===== config.mk =====
export PLATFORM = ihp-sg13g2
export DESIGN_NAME = sync_core_matrix_flat
export DESIGN_NICKNAME = d
export VERILOG_FILES = /design/src/rtl/sync_core_matrix_pkg.sv /design/src/rtl/sync_core_matrix_if.sv /design/src/rtl/sync_core_matrix_spin_cell.sv /design/src/rtl/sync_core_matrix.sv /design/src/flat_wrapper.sv
export SDC_FILE = /design/constraint.sdc
export NUM_CORES = 1
export LEC_CHECK = 0
export ABC_AREA = 1
export BUFFER_PORTS_ARGS = -buffer_cell sg13g2_buf_2
export CORE_ASPECT_RATIO = 0.7
export CORE_UTILIZATION = 28
export DETAILED_ROUTE_END_ITERATION = 8
export GPL_ROUTABILITY_DRIVEN = 1
export GPL_TIMING_DRIVEN = 0
export MAX_ROUTING_LAYER = Metal4
export PLACE_DENSITY = 0.42
export SLEW_MARGIN = 10
export SYNTH_ARGS = -nofsm -noshare
export SYNTH_HDL_FRONTEND = slang
export SYNTH_SLANG_ARGS = --single-unit

===== constraint.sdc =====
create_clock -name clk -period 2.05 [get_ports clk]
set_input_delay 0.3075 -clock clk [delete_from_list [all_inputs] [get_ports clk]]
set_output_delay 0.3075 -clock clk [all_outputs]
set_load 0.05 [all_outputs]

===== src/rtl/sync_core_matrix_pkg.sv =====
// Shared types and helpers for the coupled phase-oscillator matrix.
// Holds the FSM state enum, upper-triangle weight indexing and coupling decode.
package core_matrix_pkg;

  typedef enum logic [1:0] {
    IDLE = 2'd0,
    RUN  = 2'd1,
    DONE = 2'd2
  } state_t;

  localparam int CLAMP_LO = 1;

  // Flat index of pair (i,j), i<j, in the packed upper triangle
  function automatic int weight_index(int n, int i, int j);
    return n * i - (i * (i + 1)) / 2 + j - i - 1;
  endfunction

  function automatic int coupling(int code, int num_weights);
    if (code >= num_weights) return 0;
    return code - (num_weights - 1) / 2;
  endfunction

  function automatic int clamp_hi(int p);
    return (1 << (p - 1)) - 1;
  endfunction

endpackage


===== src/rtl/sync_core_matrix_if.sv =====
// Config write and result handshake bundle for sync_core_matrix.
// master = host/readout side, slave = the oscillator matrix.
interface sync_core_matrix_if #(
  parameter int N      = 3,
  parameter int ADDR_W = 3,
  parameter int DATA_W = 8
);
  logic              cfg_valid;
  logic              cfg_ready;
  logic [ADDR_W-1:0] cfg_addr;
  logic [DATA_W-1:0] cfg_data;
  logic [N-1:0]      result;
  logic              result_valid;
  logic              result_ready;

  modport master (
    output cfg_valid, cfg_addr, cfg_data, result_ready,
    input  cfg_ready, result, result_valid
  );

  modport slave (
    input  cfg_valid, cfg_addr, cfg_data, result_ready,
    output cfg_ready, result, result_valid
  );
endinterface


===== src/rtl/sync_core_matrix_spin_cell.sv =====
// One phase accumulator: weighted sign-coupling sum, clamp, and wrap-around update.
// The own slot of the row contributes nothing since its phase difference is always zero.
module sync_spin_cell
  import core_matrix_pkg::*;
#(
  parameter int N           = 3,
  parameter int NUM_WEIGHTS = 5,
  parameter int P           = 8,
  parameter int BASE_STEP   = 16,
  parameter int IDX         = 0,
  localparam int WB         = $clog2(NUM_WEIGHTS),
  localparam int SW         = P + $clog2(N * NUM_WEIGHTS) + 2
) (
  input  logic           clk,
  input  logic           rstn,
  input  logic           load,
  input  logic           step_en,
  input  logic           noise_on,
  input  logic           noise_bit,
  input  logic [P-1:0]   init_phase,
  input  logic [N*P-1:0] phases_all,
  input  logic [N*WB-1:0] row,
  output logic [P-1:0]   phase,
  output logic           nxt_msb
);

  localparam logic signed [SW-1:0] BASE = SW'(BASE_STEP);
  localparam logic signed [SW-1:0] LO   = SW'(CLAMP_LO);
  localparam logic signed [SW-1:0] HI   = SW'(clamp_hi(P));
  localparam logic signed [SW-1:0] ONE  = SW'(1);

  logic [P-1:0]           cur;
  logic [P-1:0]           d;
  logic signed [SW-1:0]   c;
  logic signed [SW-1:0]   sum;
  logic [P-1:0]           step;
  logic [P-1:0]           phase_nxt;

  assign cur = phases_all[IDX*P +: P];

  always_comb begin
    sum = BASE;
    d   = '0;
    c   = '0;
    for (int j = 0; j < N; j++) begin
      d = phases_all[j*P +: P] - cur;
      c = SW'(coupling(int'(row[j*WB +: WB]), NUM_WEIGHTS));
      if (d != '0) sum = d[P-1] ? sum - c : sum + c;
    end
    if (noise_on) sum = noise_bit ? sum + ONE : sum - ONE;
    if (sum < LO)      step = LO[P-1:0];
    else if (sum > HI) step = HI[P-1:0];
    else               step = sum[P-1:0];
    phase_nxt = cur + step;
  end

  assign nxt_msb = phase_nxt[P-1];

  always_ff @(posedge clk or negedge rstn) begin
    if (!rstn)        phase <= '0;
    else if (load)    phase <= init_phase;
    else if (step_en) phase <= phase_nxt;
  end

endmodule


===== src/rtl/sync_core_matrix.sv =====
// Clocked all-to-all coupled phase-oscillator matrix with run FSM, config regs and result handshake.
// Optional build macro CORE_MATRIX_NOISE_EN adds LFSR dither during the first half of a run.
//
// state | meaning
// IDLE  | config writes accepted, waiting for start
// RUN   | all spins step once per cycle, counter counts down
// DONE  | result held valid until consumed or aborted
module sync_core_matrix
  import core_matrix_pkg::*;
#(
  parameter int N           = 3,
  parameter int NUM_WEIGHTS = 5,
  parameter int PHASE_BITS  = 8,
  parameter int BASE_STEP   = 16,
  parameter int RUN_BITS    = 16
) (
  input  logic                    clk,
  input  logic                    rstn,
  sync_core_matrix_if.slave       bus,
  input  logic                    start,
  input  logic                    abort,
  input  logic [RUN_BITS-1:0]     run_cycles,
  output logic                    busy,
  output logic [N-1:0]            spins,
  output logic [N*PHASE_BITS-1:0] phases
);

  localparam int P  = PHASE_BITS;
  localparam int NW = N * (N - 1) / 2;
  localparam int WB = $clog2(NUM_WEIGHTS);

  state_t              state, nstate;
  logic [RUN_BITS-1:0] cnt;
  logic                load, step_en, cfg_fire;
  logic [NW*WB-1:0]    weights;
  logic [N*P-1:0]      init_ph;
  logic [N-1:0]        init_msb, nxt_msb;
  logic [N-1:0]        result_q;
  logic                rv_q;
  logic                noise_on;
  logic [N-1:0]        noise_bits;
  logic [N*WB-1:0]     row [N];

  assign busy          = (state != IDLE);
  assign bus.cfg_ready = (state == IDLE) && !start;
  assign bus.result    = result_q;
  assign bus.result_valid = rv_q;
  assign cfg_fire      = bus.cfg_valid && bus.cfg_ready;

  always_ff @(posedge clk or negedge rstn) begin
    if (!rstn) begin
      weights <= '0;
      init_ph <= '0;
    end else if (cfg_fire) begin
      if (int'(bus.cfg_addr) < NW)
        weights[int'(bus.cfg_addr)*WB +: WB] <= bus.cfg_data[WB-1:0];
      else if (int'(bus.cfg_addr) < NW + N)
        init_ph[(int'(bus.cfg_addr)-NW)*P +: P] <= bus.cfg_data[P-1:0];
    end
  end

  always_comb begin
    nstate  = state;
    load    = 1'b0;
    step_en = 1'b0;
    case (state)
      IDLE: if (start && !abort) begin
        load   = 1'b1;
        nstate = (run_cycles == '0) ? DONE : RUN;
      end
      RUN: begin
        if (abort) nstate = IDLE;
        else begin
          step_en = 1'b1;
          if (cnt == RUN_BITS'(1)) nstate = DONE;
        end
      end
      DONE: if (abort || (rv_q && bus.result_ready)) nstate = IDLE;
      default: nstate = IDLE;
    endcase
  end

  always_ff @(posedge clk or negedge rstn) begin
    if (!rstn) begin
      state    <= IDLE;
      cnt      <= '0;
      result_q <= '0;
      rv_q     <= 1'b0;
    end else begin
      state <= nstate;
      rv_q  <= (nstate == DONE);
      if (load)         cnt <= run_cycles;
      else if (step_en) cnt <= cnt - RUN_BITS'(1);
      if (load && run_cycles == '0)            result_q <= init_msb;
      else if (step_en && cnt == RUN_BITS'(1)) result_q <= nxt_msb;
    end
  end

`ifdef CORE_MATRIX_NOISE_EN
  logic [15:0]         lfsr;
  logic [RUN_BITS-1:0] run_len;

  always_ff @(posedge clk or negedge rstn) begin
    if (!rstn) begin
      lfsr    <= 16'hACE1;
      run_len <= '0;
    end else begin
      if (load) run_len <= run_cycles;
      if (state == RUN) lfsr <= {1'b0, lfsr[15:1]} ^ (lfsr[0] ? 16'hB400 : 16'h0000);
    end
  end

  assign noise_on = (state == RUN) && (cnt > (run_len >> 1));
  for (genvar i = 0; i < N; i++) begin : g_noise
    assign noise_bits[i] = lfsr[i % 16];
  end
`else
  assign noise_on   = 1'b0;
  assign noise_bits = '0;
`endif

  for (genvar i = 0; i < N; i++) begin : g_spin
    for (genvar j = 0; j < N; j++) begin : g_row
      if (i == j) begin : g_self
        assign row[i][j*WB +: WB] = '0;
      end else begin : g_pair
        localparam int WI = weight_index(N, (i < j) ? i : j, (i < j) ? j : i);
        assign row[i][j*WB +: WB] = weights[WI*WB +: WB];
      end
    end

    sync_spin_cell #(
      .N(N), .NUM_WEIGHTS(NUM_WEIGHTS), .P(P), .BASE_STEP(BASE_STEP), .IDX(i)
    ) u_cell (
      .clk        (clk),
      .rstn       (rstn),
      .load       (load),
      .step_en    (step_en),
      .noise_on   (noise_on),
      .noise_bit  (noise_bits[i]),
      .init_phase (init_ph[i*P +: P]),
      .phases_all (phases),
      .row        (row[i]),
      .phase      (phases[i*P +: P]),
      .nxt_msb    (nxt_msb[i])
    );

    assign spins[i]    = phases[i*P + P - 1];
    assign init_msb[i] = init_ph[i*P + P - 1];
  end

endmodule


===== src/flat_wrapper.sv =====
// flat-port wrapper written by rule: the top's interface ports become plain ports
module sync_core_matrix_flat import core_matrix_pkg::*;
#(
  parameter int N           = 3,
  parameter int NUM_WEIGHTS = 5,
  parameter int PHASE_BITS  = 8,
  parameter int BASE_STEP   = 16,
  parameter int RUN_BITS    = 16
)
  (clk, rstn, start, abort, run_cycles, busy, spins, phases, bus_cfg_valid, bus_cfg_addr, bus_cfg_data, bus_result_ready, bus_cfg_ready, bus_result, bus_result_valid);
  sync_core_matrix_if #(.N(N), .ADDR_W(3), .DATA_W(8)) bus_i ();
  input  logic clk;
  input  logic rstn;
  input  logic start;
  input  logic abort;
  input  logic [RUN_BITS-1:0] run_cycles;
  output logic busy;
  output logic [N-1:0] spins;
  output logic [N*PHASE_BITS-1:0] phases;
  input wire logic [$bits(bus_i.cfg_valid)-1:0] bus_cfg_valid;
  input wire logic [$bits(bus_i.cfg_addr)-1:0] bus_cfg_addr;
  input wire logic [$bits(bus_i.cfg_data)-1:0] bus_cfg_data;
  input wire logic [$bits(bus_i.result_ready)-1:0] bus_result_ready;
  output wire logic [$bits(bus_i.cfg_ready)-1:0] bus_cfg_ready;
  output wire logic [$bits(bus_i.result)-1:0] bus_result;
  output wire logic [$bits(bus_i.result_valid)-1:0] bus_result_valid;
  assign bus_i.cfg_valid = bus_cfg_valid;
  assign bus_i.cfg_addr = bus_cfg_addr;
  assign bus_i.cfg_data = bus_cfg_data;
  assign bus_i.result_ready = bus_result_ready;
  assign bus_cfg_ready = bus_i.cfg_ready;
  assign bus_result = bus_i.result;
  assign bus_result_valid = bus_i.result_valid;
  sync_core_matrix #(.N(N), .NUM_WEIGHTS(NUM_WEIGHTS), .PHASE_BITS(PHASE_BITS), .BASE_STEP(BASE_STEP), .RUN_BITS(RUN_BITS)) u_core (.clk(clk), .rstn(rstn), .bus(bus_i), .start(start), .abort(abort), .run_cycles(run_cycles), .busy(busy), .spins(spins), .phases(phases));
endmodule

==> results of run 1 <==
==> cells in the mapped netlist (all sizes together) <==
| cell | instances | area share (%) |
|---|---|---|
| buf | 35 | 4.0 |
| nor2b | 9 | 0.81 |
| nand2b | 17 | 1.6 |
| nor2 | 95 | 7.0 |
| dfrbpq | 78 | 38 |
| xnor2 | 27 | 3.9 |
| o21ai | 60 | 5.4 |
| nor3 | 3 | 0.27 |
| nand2 | 180 | 14 |
| inv | 86 | 5.0 |
| and2 | 4 | 0.36 |
| nand3 | 72 | 6.5 |
| nand3b | 3 | 0.38 |
| xor2 | 11 | 1.6 |
| a21oi | 59 | 5.5 |
| nand4 | 8 | 0.86 |
| a22oi | 39 | 4.2 |
| nor4 | 11 | 1.2 |
==> flip-flops by register name, indices dropped and copies added (netlist names) <==
signal	count
u_core.init_ph	24
u_core.bus.result	3
u_core.g_spin.u_cell.phase	24
u_core.state	1
u_core.cnt	16
u_core.weights	9
u_core.bus.result_valid	1
==> layout make-up <==
cell class	count	share of cell area [%]
repair buffers	191	12.7
inverters	86	4.19
clock inverters	2	0.0842
clock buffers	30	6.52
plain buffers	32	2.60
multi-input cells	598	44.1
flip-flops and latches	78	29.8
==> per-stage QoR <==
step / util (%) / setup WS, ns / TNS (ns)
after detailed placement: 31.4 / -0.949 / -15.45
final: 36.8 / -0.477 / -7.83
after floorplan: - / -0.237 / -1.86
after global routing: 36.8 / -0.719 / -12.66
after global placement: 30.7 / -0.800 / -11.43
after CTS: 36.0 / -0.461 / -6.86
==> cells by family after synthesis <==
logic type | count (synthesis) | share of synthesized area (%)
xor+xnor | 38 | 5.46
simple gates | 402 | 32.7
buf+inv | 121 | 8.98
flops | 78 | 37.8
compound gates | 158 | 15.0
==> per-layer routing <==
metal / global-route usage (%) / vias up / routed length, um
Metal1: - / 3118 / -
Metal2: 15.4 / 2624 / 13200
Metal3: 15.1 / 51 / 15800
Metal4: 0 / 0 / 204
Metal5: - / - / 0
==> worst max path at each step <==
stage | slack, ns | endpoint | cells past startpoint | from
floorplan | -0.24 | u_core.g_spin[1].u_cell.phase[7] | 27 | u_core.g_spin[1].u_cell.phase[4]
global placement | -0.80 | u_core.bus.result[0] | 23 | u_core.g_spin[1].u_cell.phase[0]
detailed placement | -0.95 | u_core.bus.result[0] | 25 | u_core.g_spin[1].u_cell.phase[5]
CTS | -0.46 | u_core.bus.result[0] | 30 | u_core.g_spin[1].u_cell.phase[4]
global route | -0.72 | u_core.bus.result[0] | 24 | u_core.g_spin[0].u_cell.phase[2]
finish | -0.48 | u_core.bus.result[0] | 29 | u_core.g_spin[0].u_cell.phase[4]
==> critical path, delay by kind of cell, from the launching register on <==
kind | cells | cell delay [ns]
flip-flops | 1 | 0.21
buffers and inverters | 4 | 0.40
AO/OA/AOI/OAI | 1 | 0.11
AND/OR/NAND/NOR | 24 | 1.69
==> repair_timing <==
action / 4_1_cts / 5_1_grt
endpoints found under the setup margin: 26 / 38
resized for setup: 60 / 40
hold endpoints to repair: 0 / 0
pin swaps: 50 / 36
setup buffers: 77 / 31
==> summary.md, run 1 <==
| Metric | Value |
|---|---|
| Final wirelength | approximately 30000 um |
| Initial antenna violation count | 0 |
| Arrival time of the worst setup path | 2.70 ns |
| GRT Overall Usage | about a tenth |
| Commonest cells after routing, fill and taps aside | buf_1 (142), nand2_1 (114), buf_2 (76) |
| Cells after Synth | around 800 |
| Fraction of layout cells with a size suffix above 1 | about a quarter |
| Via count | between 5000 and 6000 |
| Crit-path max cell delay | between 0.2 and 0.25 ns |
| Final Max Slew Viols | 0 |
| DRC | 0 |
| Cell depth of the worst min-delay path | 3 |
| Final HPWL DP | 23300 um |
| Hold_buf cts | 0 |
| Ant. Diodes | 0 |
| Clk root buf | buf_8 |
| Initial DRC Count | 236 |
| Design Area, Final | between 10000 and 15000 um2 |
| Final clock skew | 0.00919 ns |
| Routed WL per cell | about 29 um |
| First drt pass iteration count | 4 |
| Req. time, crit path | approximately 2.2 ns |
| First-pass GRT wire length | between 40000 and 50000 um |
| Crit-path max FO | 5 |
| Outcome | finished, violations left |
| Chip Height | 194 um |
| Core footprint | about 35000 um2 |
| Htree depth | 4 |
| Max-fanout violation count | 1 |
| Reg2reg end | u_core.bus.result[0] |
| Syn Area/Cell | approximately 13 um2 |
| Mapped Area | slightly above 10000 um2 |
| Global route total overflow | 0 |
| Synth-to-Final Area Change | 28.0% |
| Most common cell after layout, fill and taps aside | buf_1 |
| Vias in the first global route | just over 6000 |
| Syn_nets | between 800 and 900 |
| Slew HR | around 86% |
| Worst R2R Start | u_core.g_spin[0].u_cell.phase[4] |
| Crit path time final | 2.53 ns |
| Register area share after synthesis | between 30% and 40% |
| Hold EP | u_core.init_ph[4] |
| Cts bufs inserted | 17 |
| Yosys reg bits | 78 |
| Worst R2R Path Depth | 29 |
| Crit. End Element | flop |
| Sequential standard cell area | 3860 um2 |
| Hold Slack | 0.188 ns |
| RePlAce Congestion | about 0.60 |
| Worst skew pair latency | ~0.3 ns |
| Dpl cells | between 800 and 900 |
| R2r setup slk | -0.48 ns |
| Largest net degree at the start of global routing | 17 |
| Final worst slack | -0.477 ns |
| Antenna Nets Post-Route | 0 |
| Worst slew pin tran | 0.362 ns |
| Violated checks | max-fanout violations, negative setup slack |
| Hold Crit Class | in2reg |
| Hold Crit Start | bus_cfg_data[4] |
| Die Wd | approximately 260 um |
| Final #Nets | around 1000 |
| Final hold vios | 0 |
| Longest Clk Path Bufs | 2 |
| CTS tree | done |
| Area of the multi-input gates | roughly 5700 um2 |
| Clk pin slew, worst setup/hold paths | 0.03 ns |
| Distinct cells, synth | 29 |
| RSZ-0062 raised after global routing | yes |
| CP Class | reg2reg |
| Starting Density | between 20 and 30% |
| Buffers on Ports | 65 |
| N_taps | 0 |
| Startpoint Class | flop |
| Fill count | 2361 |
| Fin cells | approximately 1000 |
| Fmax achieved | between 300 and 400 MHz |
| Final Setup Violations | 23 |
| Most used cell, CP | nand2_2 |
| DP Area | approximately 11000 um2 |
| DIE AREA | 50800 um2 |
| Io pins | 66 |
| Clock tree sinks | between 70 and 80 |
| Slowest CP cell | dfrbpq_2 |
| Via/cell ratio | between 5 and 6 |
| Yosys synthesis warning count | 1 |
| Count of standard-cell rows | between 40 and 50 |
| Period utilization | 123% |
| # Max-Cap Violations | 0 |
Power of run 1 is not shown: default switching activity piles up to over one toggle a cycle in this logic, so the estimate is an artifact.
==> inputs of run 2 (changes only) <==
- CTS_BUF_LIST: not set -> sg13g2_buf_2 sg13g2_buf_4 sg13g2_buf_8
==> run 2 against run 1 <==
Against the previous run:
- the flow still finishes with violations (max-fanout violations, negative setup slack)
- critical path depth rose by 1
- hold slack improved by 0.065 ns
- setup slack worse by 0.037 ns
- design area fell by 3.0%
- routed wire length grew 0.16%
- flip-flop and latch count unchanged
- core utilization is 1.1 points lower
==> summary.md, run 2 (synthesis gave the netlist of run 1 again) <==
| Metric | Value |
|---|---|
| Outcome | finished, violations left (unchanged) |
| Violated checks | max-fanout violations, negative setup slack (unchanged) |
| Area of the multi-input gates | 5680 um2 (was 5700 um2) |
| Htree depth | 4 (unchanged) |
| First drt pass iteration count | 4 (unchanged) |
| DRC | 0 (unchanged) |
| Most common cell after layout, fill and taps aside | buf_1 (unchanged) |
| RSZ-0062 raised after global routing | yes (unchanged) |
| Clock tree sinks | 78 (unchanged) |
| Arrival time of the worst setup path | 2.68 ns (was 2.70 ns) |
| Crit-path max cell delay | 0.21 ns (about the same) |
| Final worst slack | -0.515 ns (was -0.477 ns) |
| Fmax achieved | 390 MHz (was 396 MHz) |
| Vias in the first global route | 6135 (was 6148) |
| Longest Clk Path Bufs | 2 (unchanged) |
| Period utilization | 125% (was 123%) |
| Slowest CP cell | dfrbpq_2 (unchanged) |
| CTS tree | done (unchanged) |
| Crit. End Element | flop (unchanged) |
| Top flop regs | u_core.g_spin.u_cell.phase: 24 flops, u_core.init_ph: 24 flops, u_core.cnt: 16 flops (unchanged) |
| Slew HR | 85.6% (about the same) |
| Initial DRC Count | 236 (unchanged) |
| Most used cell, CP | nand2_2 (unchanged) |
| Via count | 5862 (was 5793) |
| Final hold vios | 0 (unchanged) |
| Crit-path max FO | 6 (was 5) |
| Final Max Slew Viols | 0 (unchanged) |
| Final #Nets | 1035 (was 1037) |
| Commonest cells after routing, fill and taps aside | buf_1 (134), nand2_1 (122), buf_2 (83) (was buf_1 (142), nand2_1 (114), buf_2 (76)) |
| CP Class | reg2reg (unchanged) |
| Fraction of layout cells with a size suffix above 1 | 25.5% (was 25.7%) |
| Core footprint | 35100 um2 (unchanged) |
| Max-fanout violation count | 1 (unchanged) |
| Antenna Nets Post-Route | 0 (unchanged) |
| Clk pin slew, worst setup/hold paths | 0.03 ns (about the same) |
| Count of standard-cell rows | 41 (unchanged) |
| # Max-Cap Violations | 0 (unchanged) |
| Hold_buf cts | 0 (unchanged) |
| Starting Density | 28.8% (unchanged) |
| Buffers on Ports | 65 (unchanged) |
| Routed WL per cell | 28.9 um (was 28.8 um) |
| Startpoint Class | flop (unchanged) |
| Final Setup Violations | 22 (was 23) |
| Chip Height | 194 um (unchanged) |
| Largest net degree at the start of global routing | 17 (unchanged) |
| Final wirelength | 29300 um (about the same) |
| Sequential standard cell area | 3860 um2 (unchanged) |
| Synth-to-Final Area Change | 24.1% (was 28.0%) |
| Via/cell ratio | 5.78 (was 5.70) |
| First-pass GRT wire length | 43400 um (about the same) |
| Req. time, crit path | 2.16 ns (was 2.23 ns) |
| Cts bufs inserted | 17 (unchanged) |
| Initial antenna violation count | 0 (unchanged) |
| DIE AREA | 50800 um2 (unchanged) |
| Fin cells | 1015 (was 1017) |
| Final clock skew | 0.00689 ns (was 0.00919 ns) |
| N_taps | 0 (unchanged) |
| Worst skew pair latency | 0.23 ns (was 0.30 ns) |
| Clk root buf | buf_8 (unchanged) |
| Crit path time final | 2.56 ns (was 2.53 ns) |
| GRT Overall Usage | 10.6% (about the same) |
| Worst slew pin tran | 0.360 ns (was 0.362 ns) |
| Io pins | 66 (unchanged) |
| Ant. Diodes | 0 (unchanged) |
| Hold Crit Class | in2reg (unchanged) |
| Dpl cells | 894 (unchanged) |
| Die Wd | 262 um (unchanged) |
| RePlAce Congestion | 0.603 (unchanged) |
| Final HPWL DP | 23300 um (unchanged) |
| Fill count | 2401 (was 2361) |
| Global route total overflow | 0 (unchanged) |
-- run 2: cell count changes in the layout (fill, tap and decap cells not counted), sizes merged --
cell	delta
buf	-2
-- run 2: through the flow --
| stage | util, % | cell area, um2 | hold WS (ns) | TNS, ns | setup slack (ns) |
|---|---|---|---|---|---|
| after detailed placement | 31.4 | 11000 | 0.283 | -15.45 | -0.949 |
| after global routing | 35.7 | 12500 | 0.238 | -12.94 | -0.733 |
| after global placement | 30.7 | 10800 | 0.280 | -11.43 | -0.800 |
| after floorplan | - | 10200 | 0.268 | -1.86 | -0.237 |
| final | 35.7 | 12500 | 0.253 | -7.92 | -0.515 |
| after CTS | 34.7 | 12200 | 0.232 | -6.87 | -0.472 |
-- run 2: layout make-up --
cell class	count	share of cell area, %
Buffer	32	2.68
Multi-Input combinational cell	598	45.3
Timing Repair Buffer	189	12.8
Sequential cell	78	30.7
Inverter	86	4.31
Clock buffer	30	4.14
Clock inverter	2	0.0868
-- run 2: what timing repair did --
| action | 4_1_cts | 5_1_grt |
|---|---|---|
| pin swaps | 45 | 41 |
| resized for setup | 52 | 34 |
| setup buffers | 64 | 40 |
| setup endpoints to repair | 26 | 40 |
-- run 2: per-layer routing --
layer / wire, um / up-vias / GRT usage (%) / part of all wire (%)
Metal2: 13000 / 2682 / 15.3 / 44
Metal3: 15900 / 77 / 15.1 / 54
Metal1: - / 3103 / - / -
Metal5: 0 / - / - / 0
Metal4: 369 / 0 / 0 / 1.3
-- run 2: final timing paths --
kind,from,endpoint,slack [ns],cells after the start
max,u_core.g_spin[0].u_cell.phase[4],u_core.bus.result[1],-0.51,30
min,bus_cfg_data[4],u_core.init_ph[4],0.25,3
max reg2reg,u_core.g_spin[0].u_cell.phase[4],u_core.bus.result[1],-0.51,30
min reg2reg,u_core.weights[6],u_core.weights[6],0.29,2
max in group asynchronous,rstn,u_core.g_spin[1].u_cell.phase[2],0.86,5
min in group asynchronous,rstn,u_core.g_spin[1].u_cell.phase[7],0.67,3
-- run 2: worst max-delay path, delay by kind of cell, from the launching register on --
kind / cells / cell delay [ns]
compound gates: 2 / 0.23
flops: 1 / 0.21
buf+inv: 3 / 0.29
simple gates: 25 / 1.74
Power of run 2 is left out for the same reason.
==> inputs of run 3 (changes only) <==
- REMOVE_ABC_BUFFERS: not set -> 1
==> run 3 against run 2 <==
Against the previous run:
- the flow still finishes with violations (max-fanout violations, negative setup slack)
- global-route usage down 0.082 points
- largest cell class unchanged
- hold slack worse by 0.0045 ns
- critical endpoint is now u_core.g_spin[1].u_cell.phase[5]
- via count up 0.67%
==> summary.md, run 3 (synthesis gave the netlist of run 1 again) <==
| Metric | Value |
|---|---|
| Htree depth | 4 (unchanged) |
| Violated checks | max-fanout violations, negative setup slack (unchanged) |
| CP Class | reg2reg (unchanged) |
| GRT Overall Usage | 10.5% (was 10.6%) |
| Via count | 5901 (was 5862) |
| Vias in the first global route | 6179 (was 6135) |
| Fill count | 2430 (was 2401) |
| Metal2 Usage GRT | 15.6% (was 15.3%) |
| Clock tree sinks | 78 (unchanged) |
| Cts bufs inserted | 17 (unchanged) |
| Crit path time final | 2.53 ns (was 2.56 ns) |
| Final hold vios | 0 (unchanged) |
| Worst R2R Start | u_core.g_spin[0].u_cell.phase[4] (unchanged) |
| Top flop regs | u_core.g_spin.u_cell.phase: 24 flops, u_core.init_ph: 24 flops, u_core.cnt: 16 flops (unchanged) |
| Most used cell, CP | nand2_2 (unchanged) |
| Metal3 Use GR | 14.6% (was 15.1%) |
| Via/cell ratio | 5.90 (was 5.78) |
| Worst R2R Path Depth | 28 (was 30) |
| TNS Setup | -7.72 ns (was -7.92 ns) |
| DRC | 0 (unchanged) |
| Fraction of layout cells with a size suffix above 1 | 25.8% (was 25.5%) |
| Arrival time of the worst setup path | 2.63 ns (was 2.68 ns) |
| Chip Height | 194 um (unchanged) |
| Crit. End Element | flop (unchanged) |
| Hold Slack | 0.249 ns (was 0.253 ns) |
| Outcome | finished, violations left (unchanged) |
| Core footprint | 35100 um2 (unchanged) |
| RSZ-0062 raised after global routing | yes (unchanged) |
| RePlAce Congestion | 0.579 (was 0.603) |
| Period utilization | 123% (was 125%) |
| Fmax achieved | 396 MHz (was 390 MHz) |
| Crit-path max cell delay | 0.21 ns (about the same) |
| Count of standard-cell rows | 41 (unchanged) |
| R2r setup slk | -0.48 ns (was -0.51 ns) |
| Ant. Diodes | 0 (unchanged) |
| Slowest CP cell | dfrbpq_2 (unchanged) |
| Longest Clk Path Bufs | 2 (unchanged) |
| Slew HR | 86.6% (was 85.6%) |
| Final Max Slew Viols | 0 (unchanged) |
| Final clock skew | 0.0147 ns (was 0.00689 ns) |
| Hold Crit Class | in2reg (unchanged) |
| Final worst slack | -0.477 ns (was -0.515 ns) |
| Clk pin slew, worst setup/hold paths | 0.03 ns (about the same) |
| Clk root buf | buf_8 (unchanged) |
| Max-fanout violation count | 1 (unchanged) |
| Routed WL per cell | 29.2 um (was 28.9 um) |
| Req. time, crit path | 2.15 ns (was 2.16 ns) |
| DIE AREA | 50800 um2 (unchanged) |
| First drt pass iteration count | 4 (unchanged) |
| Io pins | 66 (unchanged) |
| Die Wd | 262 um (unchanged) |
| Largest net degree at the start of global routing | 17 (unchanged) |
| Final wirelength | 29200 um (was 29300 um) |
| Initial DRC Count | 220 (was 236) |
| CTS tree | done (unchanged) |
| Worst slew pin tran | 0.336 ns (was 0.360 ns) |
| Commonest cells after routing, fill and taps aside | buf_1 (125), nand2_1 (102), buf_2 (85) (was buf_1 (134), nand2_1 (122), buf_2 (83)) |
| Most common cell after layout, fill and taps aside | buf_1 (unchanged) |
| Hold EP | u_core.cnt[10] (was u_core.init_ph[4]) |
| Layer with the highest usage | Metal2 (unchanged) |
| Dpl ws | -0.917 ns (was -0.949 ns) |
| N_taps | 0 (unchanged) |
| Final HPWL DP | 22700 um (was 23300 um) |
| Cell depth of the worst min-delay path | 3 (unchanged) |
| Crit-path max FO | 6 (unchanged) |
| # Max-Cap Violations | 0 (unchanged) |
| Global route total overflow | 0 (unchanged) |
| GR Layer Usage Metal4 | 0% (unchanged) |
| Initial antenna violation count | 0 (unchanged) |
| Antenna Nets Post-Route | 0 (unchanged) |
| Final Setup Violations | 23 (was 22) |
| Startpoint Class | flop (unchanged) |
| Buffers on Ports | 65 (unchanged) |
| Reg2reg end | u_core.g_spin[1].u_cell.phase[5] (was u_core.bus.result[1]) |
| Hold Crit Start | run_cycles[10] (was bus_cfg_data[4]) |
| Worst skew pair latency | 0.24 ns (was 0.23 ns) |
| Final #Nets | 1033 (was 1035) |
| Starting Density | 28.8% (unchanged) |
| Synth-to-Final Area Change | 22.5% (was 24.1%) |
| First-pass GRT wire length | 42300 um (was 43400 um) |
-- run 3: cell count changes in the layout (fill, tap and decap cells not counted), moves of 6 or more --
cell and change:
inv_1 +6, nand2_1 -20, nand2_2 +20, buf_4 -6
buf_1 -9, inv_2 -8
-- run 3: worst max path at each step --
stage	start	to	cells after the start
finish	u_core.g_spin[0].u_cell.phase[4]	u_core.g_spin[1].u_cell.phase[5]	28
floorplan	u_core.g_spin[0].u_cell.phase[1]	u_core.g_spin[2].u_cell.phase[7]	24
CTS	u_core.bus.result_valid	u_core.init_ph[1]	9
detailed placement	u_core.g_spin[2].u_cell.phase[1]	u_core.bus.result[2]	26
global route	u_core.g_spin[0].u_cell.phase[4]	u_core.g_spin[1].u_cell.phase[5]	28
global placement	abort	u_core.cnt[10]	6
-- run 3: repair_timing --
action	4_1_cts	5_1_grt
endpoints found under the hold margin	0	0
setup buffers	96	43
gates resized for setup	86	57
hold buffers	0	0
setup endpoints to repair	58	58
gates cloned	0	0
pin swaps	31	49
-- run 3: metrics by stage --
step | utilization, % | std cells | instance area [um2]
2_1_floorplan | - | 762 | 9700
3_3_place_gp | 29.3 | 827 | 10300
3_5_place_dp | 30.2 | 872 | 10600
4_1_cts | 34.0 | 971 | 11900
5_1_grt | 35.3 | 1000 | 12400
6_report | 35.3 | 1000 | 12400
-- run 3: routing by layer --
| metal | wire [um] | vias up |
|---|---|---|
| Metal1 | - | 3095 |
| Metal2 | 13200 | 2736 |
| Metal3 | 15400 | 70 |
| Metal4 | 589 | 0 |
| Metal5 | 0 | - |
-- run 3: cell type report --
type	count	area, um2	share of cell area [%]
clock buffer	17	401	3.24
clock inverter	2	10.9	0.0879
inverter	86	537	4.34
multi-input combinational	598	5720	46.2
sequential	78	3850	31.1
timing repair buffer	219	1850	15.0
-- run 3: critical path: cells and delay by family (launching register included) --
family	cells	cell delay, ns
buffers and inverters	5	0.47
and+or+nand+nor	20	1.39
DFF	1	0.21
AOI/OAI and AO/OA	3	0.32
Power of run 3 is left out for the same reason.
